$ cat config.mk
export PLATFORM = ihp-sg13g2
export DESIGN_NAME = traffic_sequencer
export DESIGN_NICKNAME = d
export VERILOG_FILES = /design/src/rtl/traffic_pkg.sv /design/src/rtl/phase_timer.sv /design/src/rtl/traffic_sequencer.sv
export SDC_FILE = /design/constraint.sdc
export NUM_CORES = 1
export LEC_CHECK = 0
export ABC_AREA = 1
export BUFFER_PORTS_ARGS = -buffer_cell sg13g2_buf_2
export CAP_MARGIN = 20
export CORE_AREA = 18 18 81 84
export CTS_BUF_LIST = sg13g2_buf_8
export CTS_CLUSTER_DIAMETER = 100
export DETAILED_ROUTE_END_ITERATION = 16
export DIE_AREA = 0 0 99 102
export HOLD_SLACK_MARGIN = 0.15
export SLEW_MARGIN = 0
export SYNTH_ARGS = -nofsm -noshare
export SYNTH_HDL_FRONTEND = slang
export SYNTH_SLANG_ARGS = --single-unit
$ cat constraint.sdc
create_clock -name clk -period 2.2 [get_ports clk]
set_input_delay 0.11 -clock clk [delete_from_list [all_inputs] [get_ports clk]]
set_output_delay 0.11 -clock clk [all_outputs]
set_load 0.05 [all_outputs]
$ cat src/rtl/traffic_pkg.sv
// Shared types and constants for the traffic sequencer: phase enum, lamp
// encodings and per-phase durations in ticks.
package traffic_pkg;

  typedef enum logic [2:0] {
    MAIN_GREEN  = 3'd0,
    MAIN_YELLOW = 3'd1,
    ALL_RED_A   = 3'd2,
    SIDE_GREEN  = 3'd3,
    SIDE_YELLOW = 3'd4,
    ALL_RED_B   = 3'd5,
    PED_WALK    = 3'd6
  } state_e;

  // Lamp vectors are {red, yellow, green}
  localparam logic [2:0] LAMP_RED    = 3'b100;
  localparam logic [2:0] LAMP_YELLOW = 3'b010;
  localparam logic [2:0] LAMP_GREEN  = 3'b001;

  localparam int CNT_W = 6;

  localparam logic [CNT_W-1:0] DUR_MAIN_GREEN  = 6'd12;
  localparam logic [CNT_W-1:0] DUR_MAIN_YELLOW = 6'd3;
  localparam logic [CNT_W-1:0] DUR_ALL_RED_A   = 6'd1;
  localparam logic [CNT_W-1:0] DUR_SIDE_GREEN  = 6'd10;
  localparam logic [CNT_W-1:0] DUR_SIDE_YELLOW = 6'd3;
  localparam logic [CNT_W-1:0] DUR_ALL_RED_B   = 6'd1;
  localparam logic [CNT_W-1:0] DUR_PED_WALK    = 6'd10;

  function automatic logic [CNT_W-1:0] phase_duration(input state_e s);
    case (s)
      MAIN_GREEN:  return DUR_MAIN_GREEN;
      MAIN_YELLOW: return DUR_MAIN_YELLOW;
      ALL_RED_A:   return DUR_ALL_RED_A;
      SIDE_GREEN:  return DUR_SIDE_GREEN;
      SIDE_YELLOW: return DUR_SIDE_YELLOW;
      ALL_RED_B:   return DUR_ALL_RED_B;
      PED_WALK:    return DUR_PED_WALK;
      default:     return DUR_MAIN_GREEN;
    endcase
  endfunction

endpackage

$ cat src/rtl/phase_timer.sv
// Tick counter for one phase: flags the terminal tick against the loaded
// duration and restarts from zero on a synchronous clear.
module phase_timer
  import traffic_pkg::*;
(
  input  logic             clk_i,
  input  logic             rst_i,
  input  logic             tick_i,
  input  logic             clr_i,
  input  logic [CNT_W-1:0] duration_i,
  output logic [CNT_W-1:0] count_o,
  output logic             term_o
);

  logic [CNT_W-1:0] count_q, count_d;

  assign term_o  = tick_i && (count_q == (duration_i - 6'd1));
  assign count_o = count_q;

  always_comb begin
    count_d = count_q;
    if (clr_i) begin
      count_d = '0;
    end else if (tick_i) begin
      count_d = count_q + 6'd1;
    end
  end

  always_ff @(posedge clk_i or posedge rst_i) begin
    if (rst_i) begin
      count_q <= '0;
    end else begin
      count_q <= count_d;
    end
  end

endmodule

$ cat src/rtl/traffic_sequencer.sv
// Main/side road traffic light sequencer with pedestrian walk phase; phase
// timing is counted in ticks and lamps are decoded from the registered state.
module traffic_sequencer
  import traffic_pkg::*;
(
  input  logic             clk,
  input  logic             reset,
  input  logic             tick,
  input  logic             ped,
  input  logic             side_car,
  output logic [2:0]       mainTraffic,
  output logic [2:0]       sideTraffic,
  output logic             walk,
  output logic [CNT_W-1:0] counter,
  output logic             phase_done,
  output logic             ped_pending
);

  state_e           state_q, state_d;
  logic             ped_pending_q, ped_pending_d;
  logic             phase_done_q;
  logic             advance;
  logic             enter_walk;
  logic [CNT_W-1:0] duration;

  assign duration = phase_duration(state_q);

  // The terminal tick both advances the phase and clears the timer.
  phase_timer u_timer (
    .clk_i      (clk),
    .rst_i      (reset),
    .tick_i     (tick),
    .clr_i      (advance),
    .duration_i (duration),
    .count_o    (counter),
    .term_o     (advance)
  );

  always_comb begin
    state_d = state_q;
    if (advance) begin
      case (state_q)
        MAIN_GREEN:  state_d = (side_car || ped_pending_q) ? MAIN_YELLOW : MAIN_GREEN;
        MAIN_YELLOW: state_d = ALL_RED_A;
        ALL_RED_A:   state_d = SIDE_GREEN;
        SIDE_GREEN:  state_d = SIDE_YELLOW;
        SIDE_YELLOW: state_d = ALL_RED_B;
        ALL_RED_B:   state_d = ped_pending_q ? PED_WALK : MAIN_GREEN;
        PED_WALK:    state_d = MAIN_GREEN;
        default:     state_d = MAIN_GREEN;
      endcase
    end
  end

  // Requests arriving on the walk-entry edge or during the walk are dropped.
  assign enter_walk = (state_d == PED_WALK) && (state_q != PED_WALK);

  always_comb begin
    ped_pending_d = ped_pending_q;
    if (enter_walk) begin
      ped_pending_d = 1'b0;
    end else if (ped && (state_q != PED_WALK)) begin
      ped_pending_d = 1'b1;
    end
  end

  always_ff @(posedge clk or posedge reset) begin
    if (reset) begin
      state_q       <= MAIN_GREEN;
      ped_pending_q <= 1'b0;
      phase_done_q  <= 1'b0;
    end else begin
      state_q       <= state_d;
      ped_pending_q <= ped_pending_d;
      phase_done_q  <= advance;
    end
  end

  always_comb begin
    mainTraffic = LAMP_RED;
    sideTraffic = LAMP_RED;
    walk        = 1'b0;
    case (state_q)
      MAIN_GREEN:  mainTraffic = LAMP_GREEN;
      MAIN_YELLOW: mainTraffic = LAMP_YELLOW;
      SIDE_GREEN:  sideTraffic = LAMP_GREEN;
      SIDE_YELLOW: sideTraffic = LAMP_YELLOW;
      PED_WALK:    walk        = 1'b1;
      default:     ;
    endcase
  end

  assign phase_done  = phase_done_q;
  assign ped_pending = ped_pending_q;

endmodule

# == Word-level counts from Yosys, hierarchy flattened ==
# Cells that the tools add are included.
# classes
eq_ne,9
n_reduce_logical,10
add_sub_neg,2
n_mux,12
# ops
op,count
$pmux W3 S6,1
$eq A3 B3 Y1 const B,4
$mux W6,2
$pmux W3 S2,2
$pmux W4 S3,1
$add A6 B1 Y6 const B,1
$eq A3 B2 Y1 const B,2
$eq A6 B6 Y1,1
$mux W3,2
$reduce_or A2 Y1,3
$sub A4 B1 Y5 const B,1
$mux W1,4
$reduce_bool A2 Y1,2
$eq A3 B1 Y1 const B,1
$logic_and A1 B1 Y1,3
$logic_not A3 Y1,1
$ne A3 B3 Y1 const B,1
$logic_or A1 B1 Y1,1
# totals
regBits,11
inputBits,5
elab_cells,37
out_inout_bits,15

# == Longest topological paths before layout ==
# Gate-level depths: netlist (run 1).
# depth
ltp_word,10
ltp_mapped,12
mapped_depth_nobuf,12

# == Hierarchy ==
# From an unflattened synthesis (run 1), not the netlist that was laid out.
# unflattened
cells_unflattened,119
hier_area_um2,1493.3
# modules_own_cells
module,seq_area_each_um2,area_per_inst_um2,cells_per_inst,n_inst
phase_timer,293.9,794.7,66,1
traffic_sequencer,244.9,698.5,53,1

# == Worst setup path before layout (run 1) ==
# Ideal clock, no wire load.
# synth_timing
path_type,flip-flop to flip-flop
startpoint,reg state_q[1]
endpoint,"reg ped_pending_q, in the netlist ped_pending"
path_slack_ns,0.683
path_stages_with_launch,10
required_time_ns,2.080
path_buffers,0
setup_ns,0.120
arrival_ns,1.398
path_cell_list,dfrbpq_1 -> inv_1 -> nand2_1 -> nor2_1 -> a21oi_1 -> inv_1 -> nand3_1 -> nand3_1 -> nor2_1 -> nor2b_1
# synth_between
elab_chain_len,10
# synth_lines
item,line,source
"start, declared",traffic_sequencer.sv:19,"state_e state_q, state_d;"
"start signal, assigned",traffic_sequencer.sv:73,state_q <= state_d;
"$eq A3 B3 Y1, or another cell as far along","traffic_pkg.sv:31, traffic_sequencer.sv:42",
$reduce_or A2 Y1 (no source line),--,
$pmux W4 S3,traffic_pkg.sv:31,case (s)
$sub A4 B1 Y5,phase_timer.sv:17,assign term_o = tick_i && (count_q == (duration_i - 6'd1));
$eq A6 B6 Y1,phase_timer.sv:17,
$logic_and A1 B1 Y1,phase_timer.sv:17,
$mux W3,traffic_sequencer.sv:41,if (advance) begin
$eq A3 B3 Y1,traffic_sequencer.sv:56,assign enter_walk = (state_d == PED_WALK) && (state_q != PED_WALK);
$logic_and A1 B1 Y1,traffic_sequencer.sv:56,
$mux W1 or $reduce_bool A2 Y1 (tied branches),--,
"end signal, assigned",traffic_sequencer.sv:74,ped_pending_q <= ped_pending_d;
"end, declared",traffic_sequencer.sv:20,"logic ped_pending_q, ped_pending_d;"
# Several ways; a longest one is shown, not always the timed one.
# A chain may end at the register's enable or synchronous reset.

# == Worst setup path after layout (run 1) ==
# layout_timing
startpoint,reg state_q[0]
endpoint,"reg ped_pending_q, in the netlist ped_pending"
# layout_between
elab_chain_len,10
# layout_lines
item,line
"$eq A3 B3 Y1, or another cell as far along","traffic_pkg.sv:31, traffic_sequencer.sv:42"
$reduce_or A2 Y1 (no source line),--
$pmux W4 S3,traffic_pkg.sv:31
$sub A4 B1 Y5,phase_timer.sv:17
$eq A6 B6 Y1,phase_timer.sv:17
$logic_and A1 B1 Y1,phase_timer.sv:17
$mux W3 (*),traffic_sequencer.sv:41
via state_d[2],traffic_sequencer.sv:19
$eq A3 B3 Y1 (*),traffic_sequencer.sv:56
$logic_and A1 B1 Y1 (*),traffic_sequencer.sv:56
$mux W1 or $reduce_bool A2 Y1 (tied branches),--
# Mark *: on every way through the listed nets, which the timed path passes. The rest lies on a longest branch.

==> impl_results.rst, run 1 <==
.. list-table::
   :header-rows: 1

   * - Metric
     - Value
   * - Buffers on Ports
     - 19
   * - Setup_tns
     - 0 ns
   * - Reg2reg path depth
     - 11
   * - Synthesis warning total
     - 1
   * - Number of tapcells
     - 0
   * - Routed length on Metal2
     - 1140 um
   * - Clock tree from TritonCTS
     - built
   * - Global route overflow
     - 0
   * - Maximum frequency from static timing analysis
     - 0.883 GHz
   * - Number of nets produced by synthesis
     - 91
   * - I/O pins
     - 20
   * - Initial antenna violation count
     - 0
   * - Vias per cell
     - 5.34
   * - Xor/xnor cell area share of the yosys netlist
     - 2.50%
   * - Switch Pwr
     - 425 uW
   * - Placement-stage cell area
     - 1340 um2
   * - Metal3 wirelength from detailed routing
     - 1060 um
   * - Count of hold buffers inserted by post-cts repair
     - 0
   * - Detailed Route Iter0 Violations
     - 21
   * - Worst Hold Path Cells
     - 2
   * - Power density of the placed cells
     - 737 nW/um2
   * - Number of distinct library cells after synthesis
     - 21
   * - Final setup viols
     - 0
   * - Ant. Diodes
     - 0
   * - Global routing usage summed across all routing layers
     - 3.35%
   * - Clock Root Buffer
     - buf_8
   * - Number of cells in the design after placement
     - 106
   * - Data required time of the critical path
     - 2.21 ns
   * - Maximum number of pins on one net before global-route repair
     - 8
   * - Max cap viols
     - 0
   * - Wire length of the first global-routing pass
     - 3730 um
   * - Worst setup slack after placement
     - 1.07 ns
   * - Worst setup skew after layout
     - 0.000982 ns
   * - Initial Util
     - 29.0%
   * - Critical register-to-register path startpoint
     - state_q[0]
   * - Metal4 wirelength from detailed routing
     - 25 um
   * - Width of the chip
     - 99 um
   * - Drt wl/cell
     - 20.3 um
   * - Sort of element at the end of the critical path
     - flop
   * - Share of cell area taken by muxes after synthesis
     - 0%
   * - Measured slew at the worst slew-check pin
     - 0.212 ns
   * - Power share of the clock group
     - 14.5%
   * - Ratio of cells with drive above 1 in the final layout
     - 26.4%
   * - Max-Slew Margin vs Limit
     - 91.5%
   * - Highest ir drop seen on vdd
     - 7370 uV
   * - Number of storage elements in the synthesis netlist
     - 11
   * - Final cycle utilization of the critical path
     - 51.5%
   * - Max Fanout on Critical Path
     - 6
   * - Relative area change from synthesis to final layout
     - 22.0%
   * - Crit path time final
     - 1.13 ns
   * - Detailed-router iteration count before antenna repair
     - 4
   * - Post-synthesis simple-gate area fraction
     - 38.8%
   * - Syn Inst Count
     - 86
   * - Detail Placement HPWL
     - 1840 um
   * - Post-CTS clock slew at the launch and capture registers of the worst setup and hold paths
     - 0.03 ns
   * - Compound-gate portion of the synthesized area
     - 5.15%
   * - Total non-filler cell area in the finished layout
     - 1420 um2
   * - Result of the run
     - finished, final reports clean
   * - Sequential share of the synthesized area
     - 46.3%
   * - WHS Endpoint
     - u_timer.count_o[1]
   * - Die Y
     - 102 um
   * - Fin Hold WS
     - 0.192 ns
   * - Class of the worst hold path
     - in2reg
   * - Power share of the sequential group
     - 41.1%
   * - Max Transition Viols Final
     - 0
   * - Number of H-tree branching levels
     - 1
   * - Placer's final routability congestion estimate
     - 0.464
   * - Type of the setup path with the least slack
     - reg2reg
   * - Number of antenna-violating nets in the routed design
     - 0
   * - Site Rows
     - 17
   * - Combinational family with the most area after synthesis
     - simple AND/OR/NAND/NOR gates
   * - Startpoint types
     - flop
   * - Setup repair after global routing missed its margin
     - false
   * - Setup repair bufs after CTS
     - 0
   * - Placeable Area
     - 4010 um2
   * - Routed WL
     - 2230 um
   * - Final hold violation count
     - 0
   * - Avg Synthesized Cell Area
     - 13.5 um2
   * - Comb power frac
     - 44.3%
   * - Non-filler cells, final
     - 110
   * - Int Pwr
     - 620 uW
   * - Switch share
     - 40.7%
   * - Post-synth design cell area
     - 1160 um2
   * - Sink Count
     - 11
   * - Clock Tree Buf Depth
     - 2
   * - Via count of the first global-routing pass
     - 627
   * - Die area
     - 10100 um2
   * - Via count
     - 587
   * - Arrival time reported for the critical path endpoint
     - 1.15 ns
   * - Net count reported at finish
     - 116
   * - Minimum setup slack in the final design
     - 1.07 ns
   * - Total DRC errors in the routed layout
     - 0
   * - Static leakage power
     - 166 nW
   * - Resized cells post-CTS
     - 0
   * - End of the worst register-to-register path
     - ped_pending
   * - Setup slack, reg-to-reg
     - 1.07 ns
   * - Max-fanout violation count
     - 0
   * - Start point of the worst hold path
     - tick
   * - Number of buffers added by the clock tree synthesis step
     - 3
   * - Clock network latency to the later pin of the worst-skew pair
     - 0.12 ns
## cell usage in the layout (no fill, tap or decap)
| cell | count |
|---|---|
| a21o_1 | 1 |
| a21oi_1 | 2 |
| a21oi_2 | 1 |
| a221oi_1 | 1 |
| buf_1 | 1 |
| buf_2 | 19 |
| buf_8 | 3 |
| dfrbpq_1 | 11 |
| inv_1 | 13 |
| inv_2 | 1 |
| inv_4 | 1 |
| nand2_1 | 19 |
| nand2_2 | 3 |
| nand2b_1 | 2 |
| nand3_1 | 9 |
| nand3b_1 | 1 |
| nand4_1 | 1 |
| nor2_1 | 11 |
| nor2b_1 | 2 |
| nor2b_2 | 1 |
| nor3_1 | 3 |
| nor4_1 | 1 |
| or2_1 | 1 |
| xnor2_1 | 2 |
## critical path: stages, from the launching register on
cell      delay [ns]
dfrbpq_1        0.26
nor2_1          0.06
nand2_1         0.07
nand3_1         0.14
nor2b_1         0.10
a21oi_2         0.07
nand2_2         0.07
nand2_1         0.07
nand2_2         0.04
nand2_1         0.05
nor2_1          0.06
nor2b_1         0.03
## metrics by stage
stage          power [mW]  utilization (%)
6_report             1.05             35.4
5_1_grt              1.11             35.4
4_1_cts              1.05             35.4
3_5_place_dp        0.900             33.5
3_3_place_gp        0.896             33.5
2_1_floorplan       0.770                -
## worst max-delay path by stage
stage | from | to | slack [ns] | depth (start not counted)
after CTS | state_q[0] | ped_pending | 1.06 | 11
after floorplan | state_q[1] | ped_pending | 0.68 | 9
after detailed placement | state_q[0] | ped_pending | 1.07 | 11
final | state_q[0] | ped_pending | 1.07 | 11
after global routing | state_q[0] | ped_pending | 0.94 | 11
after global placement | state_q[0] | ped_pending | 1.07 | 11
## power by group through the flow
stage,Clock (mW),Sequential [mW],Combinational [mW]
after floorplan,0,0.511,0.259
after detailed placement,0,0.433,0.467
after global routing,0.161,0.442,0.507
after CTS,0.153,0.431,0.469
final,0.152,0.430,0.463
after global placement,0,0.429,0.467
## flip-flops by register name, indices dropped and copies added, names as in the netlist
| signal | count |
|---|---|
| ped_pending | 1 |
| phase_done | 1 |
| u_timer.count_o | 6 |
| state_q | 3 |
## area by class of cell
class	count	area, um2
clock buffers	3	70.8
repair buffers	20	180
multi-input cells	61	541
flip-flops and latches	11	539
fillers	280	2590
inverters	14	83.5
clock inverters	1	5.44
## cell families (layout without fill, tap and decap cells)
family / count (synthesis) / count (layout)
AND/OR/NAND/NOR: 54 / 54
buffers and inverters: 14 / 38
flip-flops: 11 / 11
AO/OA/AOI/OAI: 5 / 5
XOR/XNOR: 2 / 2
## metal layers
| metal | vias to the layer above | part of all wire [%] | global-route usage, % |
|---|---|---|---|
| Metal2 | 255 | 51 | 8.04 |
| Metal3 | 2 | 48 | 5.57 |
| Metal1 | 330 | - | - |
| Metal4 | 0 | 1.1 | 0 |
| Metal5 | - | 0 | 0 |
## synth_stat cells
cell,number,area [um2]
nand2_1,19,138
inv_1,12,65.3
dfrbpq_1,11,539
nor2_1,11,79.8
nand3_1,9,81.6
nand2_2,3,32.7
nor3_1,3,27.2
a21oi_1,2,18.1
nand2b_1,2,18.1
nor2b_1,2,18.1
xnor2_1,2,29.0
a21o_1,1,12.7
a21oi_2,1,14.5
a221oi_1,1,14.5
inv_2,1,7.26
inv_4,1,10.9
nand3b_1,1,12.7
nand4_1,1,10.9
nor2b_2,1,12.7
nor4_1,1,10.9
or2_1,1,9.07
Power figures use the tool's default switching activity.
==> run 2: changes to the inputs <==
clock period = 1.07 ns   (was 2.2 ns; I/O delays follow)
==> run 2 against run 1 <==
Compared with the run above:
- the run now ends with setup timing unresolved
- power increased by 130%
- worst setup slack got worse by 1.1 ns
- cell count increased by 22%
- critical path type unchanged
- critical endpoint unchanged
- final area increased by 20%
- sequential cell count unchanged
- first-iteration DRC count increased by 95%
==> impl_results.rst, run 2 (synthesis gave the netlist of run 1 again) <==
.. list-table::
   :header-rows: 1

   * - Metric
     - Value
   * - Data required time of the critical path
     - 1.08 ns
   * - Worst stage delay on the critical path
     - 0.23 ns
   * - Metal3 wirelength from detailed routing
     - 1050 um
   * - Ratio of cells with drive above 1 in the final layout
     - 38.8%
   * - Fin Hold WS
     - 0.171 ns
   * - Commonest cells after routing, fill and taps aside
     - 23 x buf_1, 19 x buf_2, 11 x nand2_1, 11 x nand2_2, 10 x inv_1
   * - I/O pins
     - 20
   * - Detailed-router iteration count before antenna repair
     - 4
   * - Category of cells accounting for the largest share of critical-path delay
     - simple AND/OR/NAND/NOR gates
   * - Via count of the first global-routing pass
     - 719
   * - Detailed Route Iter0 Violations
     - 41
   * - Number of tapcells
     - 0
   * - Net count reported at finish
     - 140
   * - Final hold violation count
     - 0
   * - Static leakage power
     - 151 nW
   * - Class of the worst hold path
     - in2reg
   * - Buffers on Ports
     - 19
   * - Ant. Diodes
     - 0
   * - Placeable Area
     - 4010 um2
   * - Clock tree from TritonCTS
     - built
   * - Setup repair after global routing missed its margin
     - true
   * - Width of the chip
     - 99 um
   * - Max-Slew Margin vs Limit
     - 92.0%
   * - Worst Path Buf+Inv
     - 2
   * - Final cycle utilization of the critical path
     - 106%
   * - Crit-path cells
     - inv_4, nand3_1, nand3_1, nand2_1, nand2_2, nor2b_2, buf_1, nand3_1, nand3_1, nor2_2, nor2b_1
   * - Maximum frequency from static timing analysis
     - 0.884 GHz
   * - Placement-stage cell area
     - 1480 um2
   * - Global route overflow
     - 0
   * - Setup slack, reg-to-reg
     - -0.06 ns
   * - Highest ir drop seen on vdd
     - 10500 uV
   * - Clock Root Buffer
     - buf_8
   * - Global routing usage summed across all routing layers
     - 3.88%
   * - Critical register-to-register path startpoint
     - state_q[1]
   * - WHS Endpoint
     - u_timer.count_o[4]
   * - Die Y
     - 102 um
   * - Sort of element at the end of the critical path
     - flop
   * - Post-CTS clock slew at the launch and capture registers of the worst setup and hold paths
     - 0.03 ns
   * - Result of the run
     - complete, but fails checks
   * - Total non-filler cell area in the finished layout
     - 1700 um2
   * - Power share of the sequential group
     - 37.2%
   * - Clock Tree Buf Depth
     - 2
   * - Switch Pwr
     - 991 uW
   * - Worst Hold Path Cells
     - 3
   * - Global-route Metal4 utilization
     - 0%
   * - Cell type with the highest occurrence count on the critical path
     - nand3_1
   * - Vias per cell
     - 5.32
   * - Routed WL
     - 2800 um
   * - Relative area change from synthesis to final layout
     - 46.0%
   * - Routed length on Metal2
     - 1620 um
   * - Final setup viols
     - 5
   * - Power density of the placed cells
     - 1420 nW/um2
   * - Violated checks
     - setup timing
   * - Die area
     - 10100 um2
   * - Number of H-tree branching levels
     - 1
   * - Arrival time reported for the critical path endpoint
     - 1.14 ns
   * - Wire length of the first global-routing pass
     - 4360 um
   * - Placer's final routability congestion estimate
     - 0.471
   * - Detail Placement HPWL
     - 2110 um
   * - Metal2 track utilization from global routing
     - 10.2%
   * - Number of antenna-violating nets in the routed design
     - 0
   * - Sink Count
     - 11
   * - Number of flip-flops in the largest register
     - 6
   * - Max-fanout violation count
     - 0
   * - Number of buffers added by the clock tree synthesis step
     - 3
   * - Crit path time final
     - 1.13 ns
   * - Type of the setup path with the least slack
     - reg2reg
   * - Switch share
     - 41.1%
   * - Startpoint types
     - flop
   * - Most common cell after layout, fill and taps aside
     - buf_1
   * - Cell with the biggest individual delay on the critical path
     - dfrbpq_2
   * - End of the worst register-to-register path
     - ped_pending
   * - Initial antenna violation count
     - 0
   * - Max Transition Viols Final
     - 0
   * - Max Fanout on Critical Path
     - 6
   * - Via count
     - 713
   * - Minimum setup slack in the final design
     - -0.0618 ns
   * - Int Pwr
     - 1.42 mW
   * - Max cap viols
     - 0
   * - Maximum number of pins on one net before global-route repair
     - 8
   * - Start point of the worst hold path
     - tick
   * - Global routing's busiest layer
     - Metal2
   * - Drt wl/cell
     - 20.9 um
   * - Layout fillers
     - 267
   * - Measured slew at the worst slew-check pin
     - 0.200 ns
   * - Initial Util
     - 29.0%
   * - Total DRC errors in the routed layout
     - 0
   * - Comb power frac
     - 49.6%
   * - Clock network latency to the later pin of the worst-skew pair
     - 0.13 ns
   * - Worst setup skew after layout
     - 0.00116 ns
   * - Reg2reg path depth
     - 11
   * - Site Rows
     - 17
   * - Power share of the clock group
     - 13.2%
   * - Metal3 Resource Use GR
     - 5.72%
   * - Metal4 wirelength from detailed routing
     - 132 um
run 2: worst max path at each step:
stage / start / end / slack, ns / cells after the start
final: state_q[1] / ped_pending / -0.06 / 11
after global routing: state_q[1] / ped_pending / -0.18 / 11
after CTS: state_q[2] / ped_pending / -0.004 / 11
after detailed placement: state_q[0] / ped_pending / -0.04 / 11
after global placement: state_q[0] / ped_pending / -0.02 / 11
after floorplan: state_q[1] / ped_pending / -0.06 / 9
run 2: routing by layer:
layer / vias up / part of all wire, %
Metal1: 378 / -
Metal2: 307 / 58
Metal3: 28 / 38
Metal4: 0 / 4.7
Metal5: - / 0
run 2: final cells by class:
| cell class | instances | area [um2] | area share (%) |
|---|---|---|---|
| clock buffers | 3 | 70.8 | 4.17 |
| clock inverters | 1 | 5.44 | 0.321 |
| repair buffers | 44 | 372 | 21.9 |
| flip-flops and latches | 11 | 548 | 32.3 |
| inverters | 14 | 96.2 | 5.66 |
| multi-input cells | 61 | 606 | 35.7 |
run 2: power groups by stage:
stage / Clock (mW) / Combinational, mW / Sequential, mW
after floorplan: 0 / 0.561 / 1.06
after global placement: 0 / 1.08 / 0.876
after detailed placement: 0 / 1.09 / 0.881
after CTS: 0.318 / 1.14 / 0.879
after global routing: 0.339 / 1.30 / 0.917
final: 0.318 / 1.20 / 0.897
run 2: worst reg2reg max path: cells and delay by family (launching register included):
kind                   cells  stage delay [ns]
buffers and inverters      2             0.15
AND/OR/NAND/NOR            9             0.64
flip-flops                 1             0.23
run 2: timing repair:
item                       4_1_cts  5_1_grt
setup buffers                    3        7
hold endpoints to repair         1        0
resized for setup                1       13
hold buffers                     2        0
pin swaps                        3        7
setup endpoints to repair        4        9
run 2: per-stage QoR:
step / setup slack, ns / util [%] / std cells / TNS [ns] / power (mW)
6_report: -0.0618 / 42.4 / 134 / -0.118 / 2.41
5_1_grt: -0.182 / 42.4 / 134 / -0.797 / 2.56
4_1_cts: -0.00377 / 40.1 / 129 / -0.00377 / 2.33
3_5_place_dp: -0.0439 / 36.8 / 120 / -0.127 / 1.97
3_3_place_gp: -0.0237 / 36.8 / 120 / -0.0391 / 1.96
2_1_floorplan: -0.0609 / - / 86 / -0.0609 / 1.62
